--- config.mk ---
export PLATFORM = ihp-sg13g2
export DESIGN_NAME = tx_msg_seq
export DESIGN_NICKNAME = d
export VERILOG_FILES = /design/src/rtl/tx_msg_seq.sv
export SDC_FILE = /design/constraint.sdc
export NUM_CORES = 1
export LEC_CHECK = 0
export BUFFER_PORTS_ARGS = -buffer_cell sg13g2_buf_2
export CORE_UTILIZATION = 45
export DETAILED_ROUTE_END_ITERATION = 12
export SYNTH_ARGS = -nofsm -noshare
export SYNTH_HDL_FRONTEND = slang
export SYNTH_SLANG_ARGS = --single-unit
--- constraint.sdc ---
create_clock -name SYS_CLK -period 1.3 [get_ports SYS_CLK]
set_input_delay 0 -clock SYS_CLK [delete_from_list [all_inputs] [get_ports SYS_CLK]]
set_output_delay 0 -clock SYS_CLK [all_outputs]
set_load 0.05 [all_outputs]
--- src/rtl/tx_msg_seq.sv ---
// tx_msg_seq: debounced button press streams "HELLO TANG" to a UART TX byte port; TX_MSG_CRLF_EN appends CR/LF
module tx_msg_seq #(
   parameter int DEBOUNCE_CYCLES = 16,
   parameter int CNT_W = 8
) (
   input  logic             SYS_CLK,
   input  logic             SYS_RST,
   input  logic             BTN,
   output logic [7:0]       TX_DATA,
   output logic             TX_VALID,
   input  logic             TX_READY,
   output logic             BUSY,
   output logic [CNT_W-1:0] MSG_COUNT
);
`ifdef TX_MSG_CRLF_EN
   typedef enum logic [1:0] {IDLE, SEND, CR, LF} state_t;
`else
   typedef enum logic {IDLE, SEND} state_t;
`endif
   localparam logic [7:0] MSG [10] = '{8'h48, 8'h45, 8'h4C, 8'h4C, 8'h4F, 8'h20, 8'h54, 8'h41, 8'h4E, 8'h47};
   localparam logic [15:0] DCNT_LAST = 16'(DEBOUNCE_CYCLES - 1);
   logic [1:0]       sync_q;
   logic             deb_q, deb_prev_q;
   logic [15:0]      dcnt_q;
   state_t           state_q, state_d;
   logic [3:0]       idx_q, idx_d;
   logic [7:0]       data_q, data_d;
   logic             valid_q, valid_d;
   logic             busy_q, busy_d;
   logic [CNT_W-1:0] cnt_q, cnt_d;
   logic             s, trig, hs;
   assign s = sync_q[1];
   assign trig = deb_q & ~deb_prev_q;
   assign hs = valid_q & TX_READY;
   assign TX_DATA = data_q;
   assign TX_VALID = valid_q;
   assign BUSY = busy_q;
   assign MSG_COUNT = cnt_q;
   // synchronise the raw button and only follow a level that persists DEBOUNCE_CYCLES cycles
   always_ff @(posedge SYS_CLK) begin
      if (SYS_RST) begin
         sync_q <= '0;
         deb_q <= 1'b0;
         deb_prev_q <= 1'b0;
         dcnt_q <= '0;
      end else begin
         sync_q <= {sync_q[0], BTN};
         deb_prev_q <= deb_q;
         if (s == deb_q) dcnt_q <= '0;
         else if (dcnt_q == DCNT_LAST) begin
            deb_q <= s;
            dcnt_q <= '0;
         end else dcnt_q <= dcnt_q + 16'd1;
      end
   end
   // message sequencer state and registered outputs
   always_ff @(posedge SYS_CLK) begin
      if (SYS_RST) begin
         state_q <= IDLE;
         idx_q <= '0;
         data_q <= '0;
         valid_q <= 1'b0;
         busy_q <= 1'b0;
         cnt_q <= '0;
      end else begin
         state_q <= state_d;
         idx_q <= idx_d;
         data_q <= data_d;
         valid_q <= valid_d;
         busy_q <= busy_d;
         cnt_q <= cnt_d;
      end
   end
   // next byte on each handshake; presses during a message are simply not looked at
   always_comb begin
      state_d = state_q;
      idx_d = idx_q;
      data_d = data_q;
      valid_d = valid_q;
      busy_d = busy_q;
      cnt_d = cnt_q;
      case (state_q)
         IDLE: if (trig) begin
            state_d = SEND;
            idx_d = '0;
            data_d = MSG[0];
            valid_d = 1'b1;
            busy_d = 1'b1;
         end
         SEND: if (hs) begin
            if (idx_q != 4'd9) begin
               idx_d = idx_q + 4'd1;
               data_d = MSG[idx_d];
            end else begin
`ifdef TX_MSG_CRLF_EN
               state_d = CR;
               data_d = 8'h0D;
`else
               state_d = IDLE;
               valid_d = 1'b0;
               busy_d = 1'b0;
               cnt_d = cnt_q + CNT_W'(1);
`endif
            end
         end
`ifdef TX_MSG_CRLF_EN
         CR: if (hs) begin
            state_d = LF;
            data_d = 8'h0A;
         end
         LF: if (hs) begin
            state_d = IDLE;
            valid_d = 1'b0;
            busy_d = 1'b0;
            cnt_d = cnt_q + CNT_W'(1);
         end
`endif
         default: state_d = IDLE;
      endcase
   end
endmodule

==> results of run 1 <==
-- per-stage QoR --
step           instances  hold WS [ns]
6_report             311       0.09150
5_1_grt              311        0.1055
4_1_cts              311       0.08006
3_5_place_dp         292        0.1551
3_3_place_gp         292        0.1508
2_1_floorplan        270       0.09013
-- kinds of logic (layout without fill, tap and decap cells) --
kind of cell / after synthesis / count (layout) / synth area share (%)
other: 2 / 42 / 0.3747
multiplexers: 2 / 2 / 0.9368
flip-flops: 41 / 41 / 51.85
buffers and inverters: 24 / 65 / 4.824
AND/OR/NAND/NOR: 103 / 103 / 25.20
XOR/XNOR: 21 / 21 / 7.869
AO/OA/AOI/OAI: 37 / 37 / 8.945
-- critical path, cell delays in order, from the launching register on --
cell and delay (ns):
dfrbpq_1 0.23, nand3b_1 0.27, or3_1 0.25, nor3_2 0.11, mux2_1 0.18
-- state kept, by name, indices dropped and copies added (netlist names) --
register / cells
dcnt_q: 16
MSG_COUNT: 8
TX_DATA: 7
idx_q: 4
sync_q: 2
BUSY: 1
deb_prev_q: 1
deb_q: 1
state_q: 1
-- cells in the mapped netlist (all sizes together) (2+ instances only) --
cell    count
nand2b      7
nand2      12
nand3       9
inv        10
or2         3
nor2b       5
xor2        7
a21oi      18
nand4       8
or3         3
dfrbpq     41
nor2       27
nand3b      4
and4        2
nor3        6
or4         2
mux2        2
buf        14
nor4       11
o21ai      16
xnor2      14
and2        2
and3        2
-- how the worst min path moves through the flow --
stage / endpoint / slack [ns]
after floorplan: sync_q[0]$_SDFF_PP0_ / 0.09
after global placement: sync_q[0]$_SDFF_PP0_ / 0.15
after detailed placement: sync_q[0]$_SDFF_PP0_ / 0.16
after CTS: TX_DATA[4]$_SDFFE_PP0P_ / 0.08
after global routing: TX_DATA[4]$_SDFFE_PP0P_ / 0.11
final: TX_DATA[4]$_SDFFE_PP0P_ / 0.09
-- power by group through the flow --
stage	Sequential (mW)	Clock, mW	Combinational [mW]
3_5_place_dp	1.73	0	0.0353
5_1_grt	1.70	0.644	0.0486
3_3_place_gp	1.73	0	0.0354
2_1_floorplan	1.73	0	0.0272
4_1_cts	1.70	0.592	0.0407
6_report	1.71	0.564	0.0420
-- layout make-up --
type / count / share of cell area [%]
tie: 42 / 6.669
inverter: 10 / 1.191
multi-input combinational: 163 / 36.40
sequential: 41 / 43.95
clock inverter: 7 / 0.8337
clock buffer: 9 / 2.858
timing repair buffer: 39 / 8.098
-- per-layer routing --
layer / share of wire, % / wire length, um / track usage, %
Metal2: 55 / 3204 / 13.34
Metal3: 44 / 2579 / 9.022
Metal5: 0 / 0 / 0
Metal4: 1.2 / 72 / 0
==> out/results.ini, run 1 <==
[layout]
final_util_pct=54.67
antenna-diode-count=0
design_area_mm2=0.004570
mostFrequentLayoutCells=dfrbpq_1, tiehi, nor2_1
areaGrowthSynthToFinish_pct=17.99
final_nets=310
register_area_mm2=0.002009
layout-drive-gt1-share_pct=11.25
fillers=473
multiInputGateArea_mm2=0.001664

[floorplanning]
io-pin-count=22
dieWidth_um=127.8
start_util_pct=46.33
die_h_um=127.8
core_mm2=0.008361
rows=24
num_tap_cells=0
design.die.area_mm2=0.01633

[worst_setup_path]
r2r-start=state_q$_SDFF_PP0_
critPathCaptureType=flop
crit_fanout=6
crit_path_start=state_q$_SDFF_PP0_
r2r.worst_path.cells=4
crit_end=MSG_COUNT[7]$_SDFFE_PP0P_
crit_type=flop to flop
worst_ep_required_time_ns=1.41
cp-start-kind=flop
critPathArrivalTime_ns=1.27
r2r_end=MSG_COUNT[7]$_SDFFE_PP0P_
rrSetupSlack_ns=0.14

[global_route]
antenna_found_initial=0
grt_pass1_vias=1749
grt_pass1_wl_mm=9.900
grt.overflow.total=0
grt_usage_pct=5.469
grt_max_degree=9

[power]
p_per_area_mw_per_mm2=506.0
p_total_mw=2.312
p_leak_nw=251.6
ir_drop_mv=3.585
switching_share_pct=14.03
seq_power_share_pct=73.8
comb_power_share_pct=1.8
p_sw_mw=0.3244
clkPwrFrac_pct=24.4
internal_power_mw=1.988

[logic_synthesis]
ys_seq_elements=41
synth_top_area_share_pct=51.85
ys_warn_count=1
netlist_instances=230
avgSynthCellArea_um2=16.84
synth_area_leaders=dfrbpq_1, xnor2_1, nor2_1, a21oi_1, o21ai_1
synth_area_leader_cell=dfrbpq_1
ys_types=34
ys.flop_type=dfrbpq_1
synth-seq-area-share_pct=51.85
syn_area_mm2=0.003874

[worst_hold_path]
worstHoldPathCells=4
min-delay-path-class=input pin to flop
min_from=TX_READY

[routing]
drc=0
num_vias=1663
final_antenna_net_count=0
viasPerCell=5.347
drt_iter0_drc=103
avgRoutedWirePerCell_um=18.83
drtPass1Iterations=4
wirelength_mm=5.856

[status]
status=finished clean

[timing]
fmax_mhz=862.3
hold_viol=0
drv_slew=0
fin_setup_tns_ns=0
min_period_ns=1.160
drv_fanout=0
setup-violations-final=0
max_slew.worst_pin.slew_ns=0.3443
final.setup.worst_slack_ns=0.1403
fin_worst_skew_ns=0.002667
rsz0062_at_grt=no
finalCritPeriodShare_pct=89.21
max_slew_margin_pct=86.27

[flow_run]
cap_violations=0

[cts]
cts_tree=done
clk_pin_slew_ns=0.04
cts_resized=0
cts.sink_count=41
htreeDepth=3
postCtsSetupBuffers=0
cts_buffers=9
root_buffer=buf_4
postCtsHoldBufs=3
clkLatencyLatePin_ns=0.22
cts_buffer_depth=2

[placement]
io_buffers=20
dp_hpwl_mm=4.359
pre_cts_ws_ns=0.1528
place_congestion=0.4845
placed_area_mm2=0.004353

(Power assumes the default switching activity.)
==> inputs of run 2 (changes only) <==
--- a/config.mk
+++ b/config.mk
@@ -8,6 +8,7 @@
 export BUFFER_PORTS_ARGS = -buffer_cell sg13g2_buf_2
 export CORE_UTILIZATION = 45
 export DETAILED_ROUTE_END_ITERATION = 12
+export PLACE_DENSITY_LB_ADDON = 0.2
 export SYNTH_ARGS = -nofsm -noshare
 export SYNTH_HDL_FRONTEND = slang
 export SYNTH_SLANG_ARGS = --single-unit
==> run 2 against run 1 <==
Combinational power about the same. Clock skew up 0.0027 ns. Largest power group unchanged. Setup slack improved by 0.026 ns. Critical path type unchanged.
==> out/results.ini, run 2 (same netlist as run 1, synthesis figures left out) <==
[worst_setup_path]
critPathArrivalTime_ns=1.24  ; -0.03 ns
critPathCaptureType=flop
crit_type=flop to flop
crit_fanout=6  ; unchanged
cp-start-kind=flop
worst_ep_required_time_ns=1.41  ; about the same

[timing]
drv_slew=0  ; unchanged
fin_worst_skew_ns=0.005354  ; +0.002687 ns
rsz0062_at_grt=no
fin_setup_tns_ns=0  ; unchanged
fmax_mhz=881.9  ; +2.3%
max_slew_margin_pct=86.95  ; +0.69 points
min_period_ns=1.134  ; -0.02587 ns
max_slew.worst_pin.slew_ns=0.3271  ; -0.01719 ns
drv_fanout=0  ; unchanged
hold_viol=0  ; unchanged
setup-violations-final=0  ; unchanged
finalCritPeriodShare_pct=87.22  ; -2.0 points

[floorplanning]
rows=24  ; unchanged
core_mm2=0.008361  ; unchanged
dieWidth_um=127.8  ; unchanged
die_h_um=127.8  ; unchanged
start_util_pct=46.33  ; unchanged
design.die.area_mm2=0.01633  ; unchanged
io-pin-count=22  ; unchanged
num_tap_cells=0  ; unchanged

[cts]
cts_tree=done
clk_pin_slew_ns=0.05  ; about the same
clkLatencyLatePin_ns=0.23  ; about the same
root_buffer=buf_4
cts.sink_count=41  ; unchanged
cts_buffer_depth=2  ; unchanged
cts_resized=0  ; unchanged
cts_buffers=9  ; unchanged
htreeDepth=3  ; unchanged

[layout]
register_area_mm2=0.002009  ; unchanged
layout-drive-gt1-share_pct=11.18  ; -0.072 points
final_nets=312  ; +0.65%
largest-register=dcnt_q
largest_reg_flops=16  ; unchanged
design_area_mm2=0.004585  ; +0.32%
mostFrequentLayoutCells=dfrbpq_1, tiehi, nor2_1
areaGrowthSynthToFinish_pct=18.36
antenna-diode-count=0  ; unchanged
fillers=474  ; +0.21%
multiInputGateArea_mm2=0.001664  ; unchanged

[placement]
io_buffers=20  ; unchanged
place_congestion=0.4811  ; -0.70%
dp_hpwl_mm=4.298  ; -1.4%
placed_area_mm2=0.004353  ; unchanged

[routing]
drt_iter0_drc=88  ; -15%
final_antenna_net_count=0  ; unchanged
num_vias=1742  ; +4.8%
drc=0  ; unchanged
viasPerCell=5.565  ; +4.1%
drtPass1Iterations=4  ; unchanged
avgRoutedWirePerCell_um=18.72  ; -0.57%
wirelength_mm=5.860  ; about the same

[global_route]
grt_usage_pct=5.380  ; -0.089 points
grt_pass1_vias=1747  ; -0.11%
grt_max_degree=9  ; unchanged
grt.overflow.total=0  ; unchanged
antenna_found_initial=0  ; unchanged
grt_pass1_wl_mm=9.734  ; -1.7%

[worst_hold_path]
min-delay-path-class=input pin to flop

[power]
p_per_area_mw_per_mm2=504.2  ; -0.34%
p_leak_nw=251.8  ; about the same
ir_drop_mv=2.359  ; -34%

[status]
status=finished clean

[flow_run]
cap_violations=0  ; unchanged

-- run 2: final timing paths --
| path | start | end | slack [ns] | depth (start not counted) |
|---|---|---|---|---|
| setup / recovery | dcnt_q[1]$_SDFF_PP0_ | dcnt_q[11]$_SDFF_PP0_ | 0.17 | 5 |
| hold / removal | TX_READY | TX_DATA[4]$_SDFFE_PP0P_ | 0.11 | 4 |
| setup reg to reg | dcnt_q[1]$_SDFF_PP0_ | dcnt_q[11]$_SDFF_PP0_ | 0.17 | 5 |
| hold reg to reg | sync_q[0]$_SDFF_PP0_ | sync_q[1]$_SDFF_PP0_ | 0.26 | 1 |
-- run 2: where the power goes --
group / internal [mW] / switching, mW / total (mW)
sequential: 1.70 / 0.00129 / 1.71
clock: 0.270 / 0.293 / 0.564
combinational: 0.0129 / 0.0292 / 0.0421
-- run 2: stage by stage --
stage                     power, mW  util [%]  instances  setup slack, ns  hold WS [ns]
after detailed placement      1.763     52.06        293           0.1371        0.1533
after global placement        1.763     52.06        293           0.1933        0.1507
after floorplan               1.755         -        270           0.1773       0.09013
after CTS                     2.333     54.67        312          0.09529       0.09474
after global routing          2.381     54.84        313          0.08411        0.1001
final                         2.312     54.84        313           0.1661        0.1143
-- run 2: metal layers --
metal | vias to the layer above | routed length [um] | global-route usage [%]
Metal5 | - | 0 | 0
Metal4 | 0 | 140 | 0
Metal3 | 45 | 2551 | 8.378
Metal2 | 757 | 3168 | 13.77
Metal1 | 940 | - | -
-- run 2: layout make-up --
type	instances	share of cell area [%]
sequential	41	43.81
multi-input combinational	163	36.29
timing repair buffer	41	8.389
tie	42	6.648
clock buffer	9	2.849
inverter	10	1.187
clock inverter	7	0.8310
-- run 2: critical path, stage by stage, from the launching register on --
cell	delay (ns)
dfrbpq_1	0.24
nand4_1	0.32
buf_1	0.14
nor3_1	0.13
xnor2_1	0.12
nor2_1	0.05
-- run 2: what timing repair did --
action                                  4_1_cts  5_1_grt
endpoints found under the setup margin        0        1
hold buffers                                  3        0
setup buffers                                 0        1
hold endpoints to repair                      2        0
==> inputs of run 3 (changes only) <==
--- a/config.mk
+++ b/config.mk
@@ -5,6 +5,7 @@
 export SDC_FILE = /design/constraint.sdc
 export NUM_CORES = 1
 export LEC_CHECK = 0
+export ABC_AREA = 1
 export BUFFER_PORTS_ARGS = -buffer_cell sg13g2_buf_2
 export CORE_UTILIZATION = 45
 export DETAILED_ROUTE_END_ITERATION = 12
==> run 3 against run 2 <==
The run now ends with negative setup slack unresolved. Critical path depth rose by 8. Synthesized cell count decreased by 3.5%. Final cell count is 4.8% higher. Global-route usage decreased by 0.40 points. Critical path type unchanged. Core utilization is 3.7 points higher.
==> out/results.ini, run 3 <==
[cts]
htreeDepth=3  ; unchanged
root_buffer=buf_4
cts.sink_count=41  ; unchanged
cts_tree=done
cts_buffers=9  ; unchanged
cts_buffer_depth=2  ; unchanged
clkLatencyLatePin_ns=0.23  ; about the same
clk_pin_slew_ns=0.05  ; about the same

[worst_setup_path]
critPathCaptureType=flop
crit_path_top_delay_cell=dfrbpq_1
crit_type=flop to flop
crit_fanout=2  ; -4
critPathArrivalTime_ns=1.44  ; +0.20 ns
worst_ep_required_time_ns=1.40  ; about the same
crit_top_cell=buf_1
cp-start-kind=flop
path_cells=inv_1 -> nor3_2 -> nand4_1 -> buf_1 -> buf_1 -> buf_1 -> buf_1 -> buf_1 -> buf_1 -> buf_1 -> nor2_1 -> nor2_1 -> nor3_1
cp.buffers_inverters=8  ; +7
crit_path_max_incr_delay_ns=0.19  ; -0.13 ns
crit_family=buffers and inverters

[floorplanning]
core_mm2=0.007637  ; -8.7%
rows=23  ; -4.2%
die_h_um=123.4  ; -3.4%
num_tap_cells=0  ; unchanged
io-pin-count=22  ; unchanged
start_util_pct=46.02  ; -0.31 points
dieWidth_um=123.4  ; -3.4%
design.die.area_mm2=0.01522  ; -6.8%

[logic_synthesis]
ys_seq_elements=41  ; unchanged
ys_types=24  ; -29%
netlist_instances=222  ; -3.5%
ys.flop_type=dfrbpq_1
avgSynthCellArea_um2=15.83  ; -6.0%
synth_common_cells=dfrbpq_1, nor2_1, inv_1, nor3_1, nand2_1
synth_area_leaders=dfrbpq_1, nor2_1, nor3_1, inv_1, nand2_1
synth_top_area_share_pct=57.15  ; +5.3 points
synth_area_leader_cell=dfrbpq_1
yosysMostFrequentCell=dfrbpq_1
ys_warn_count=1  ; unchanged
syn_area_mm2=0.003514  ; -9.3%
synth-seq-area-share_pct=57.15  ; +5.3 points

[routing]
avgRoutedWirePerCell_um=15.99  ; -15%
final_antenna_net_count=0  ; unchanged
num_vias=1619  ; -7.1%
viasPerCell=4.936  ; -11%
drc=0  ; unchanged
drtPass1Iterations=4  ; unchanged
wirelength_mm=5.245  ; -10%
drt_iter0_drc=67  ; -24%

[status]
violations=negative setup slack
status=complete, but fails checks

[timing]
fmax_mhz=744.8  ; -16%
hold_slack_ns=0.05504  ; -0.05922 ns
hold_viol=0  ; unchanged
setup-violations-final=3  ; +3
fin_worst_skew_ns=0.006018  ; +0.0006632 ns
finalCritPeriodShare_pct=103.3  ; +16 points
drv_slew=0  ; unchanged
max_slew_margin_pct=89.88  ; +2.9 points
rsz0062_at_grt=yes
min_period_ns=1.343  ; +0.2088 ns
final.setup.worst_slack_ns=-0.04271  ; -0.2088 ns
max_slew.worst_pin.slew_ns=0.2537  ; -0.07339 ns
drv_fanout=0  ; unchanged
fin_setup_tns_ns=-0.07182  ; -0.07182 ns

[global_route]
antenna_found_initial=0  ; unchanged
grt.overflow.total=0  ; unchanged
grt_pass1_vias=1575  ; -9.8%
grt_max_degree=9  ; unchanged
grt_usage_pct=4.979  ; -0.40 points
grt_pass1_wl_mm=8.668  ; -11%

[power]
p_per_area_mw_per_mm2=515.0  ; +2.1%
seq_power_share_pct=74.1  ; +0.3 points
internal_power_mw=1.984  ; -0.20%
p_sw_mw=0.3184  ; -1.6%
clkPwrFrac_pct=24.3  ; about the same
comb_power_share_pct=1.6  ; -0.2 points
p_total_mw=2.302  ; -0.40%
p_leak_nw=212.1  ; -16%
ir_drop_mv=4.367  ; +85%
switching_share_pct=13.83  ; -0.17 points

[layout]
layout-drive-gt1-share_pct=18.60  ; +7.4 points
mostFrequentLayoutCells=tiehi, dfrbpq_1, inv_1
final_nets=327  ; +4.8%
design_area_mm2=0.004471  ; -2.5%
final_common_cell=tiehi
largest-register=dcnt_q
largest_reg_flops=16  ; unchanged
areaGrowthSynthToFinish_pct=27.21
antenna-diode-count=0  ; unchanged

[placement]
placed_area_mm2=0.004084  ; -6.2%
place_congestion=0.4724  ; -1.8%
dp_hpwl_mm=3.864  ; -10%
io_buffers=20  ; unchanged

[worst_hold_path]
min-delay-path-class=input pin to flop

[flow_run]
cap_violations=0  ; unchanged

run 3: changes by cell type after synthesis, sizes merged, moves of 7 or more:
cell,previous run,this run
buf,14,5
inv,10,30
nand2,12,20
nor2,27,37
nor3,6,30
nor4,11,3
xnor2,14,2
xor2,7,0
run 3: power groups by stage:
stage / sequential [mW] / combinational (mW) / clock [mW]
final: 1.71 / 0.0370 / 0.559
after global routing: 1.70 / 0.0428 / 0.638
after CTS: 1.70 / 0.0347 / 0.586
after detailed placement: 1.73 / 0.0329 / 0
after global placement: 1.73 / 0.0327 / 0
after floorplan: 1.73 / 0.0248 / 0
run 3: area by class of cell:
cell class | count | area (um2)
inverters | 30 | 168.7
fillers | 439 | 3166
clock inverters | 7 | 38.10
flip-flops and latches | 41 | 2014
clock buffers | 9 | 130.6
repair buffers | 55 | 464.5
multi-input cells | 144 | 1350
tie cells | 42 | 304.8
run 3: metrics by stage:
step	instances	worst slack, ns	utilization [%]
after detailed placement	295	0.02073	53.48
after global routing	328	-0.1734	58.54
after CTS	312	0.004907	55.90
final	328	-0.04271	58.54
after floorplan	262	-0.01402	-
after global placement	295	0.04014	53.48
run 3: worst min-delay path, delay by kind of cell:
| kind | cells | cell delay (ns) |
|---|---|---|
| buf+inv | 2 | 0.15 |
| compound gates | 2 | 0.09 |
run 3: repair_timing:
item                                    CTS  global route
endpoints found under the setup margin    1             9
pin swaps                                 1             5
hold buffers                              1             0
endpoints found under the hold margin     1             0
setup buffers                             0            16
resized for setup                         0            21
run 3: logic make-up after synthesis:
family	Yosys count	synth area share, %
AND/OR/NAND/NOR	117	29.48
flip-flops	41	57.15
buffers and inverters	35	5.679
XOR/XNOR	2	0.8260
AO/OA/AOI/OAI	25	6.453
other	2	0.4130
run 3: final timing paths:
| path | start | endpoint | slack [ns] | cells past startpoint |
|---|---|---|---|---|
| setup / recovery | dcnt_q[2]$_SDFF_PP0_ | dcnt_q[8]$_SDFF_PP0_ | -0.04 | 13 |
| hold / removal | SYS_RST | idx_q[0]$_SDFFE_PP0P_ | 0.06 | 4 |
| setup reg to reg | dcnt_q[2]$_SDFF_PP0_ | dcnt_q[8]$_SDFF_PP0_ | -0.04 | 13 |
| hold reg to reg | sync_q[0]$_SDFF_PP0_ | sync_q[1]$_SDFF_PP0_ | 0.26 | 1 |
run 3: routing by layer:
metal	GRT usage, %	vias up	routed length [um]
Metal2	13.70	669	2959
Metal1	-	921	-
Metal3	7.094	27	2144
Metal5	0	-	11
Metal4	0	2	130
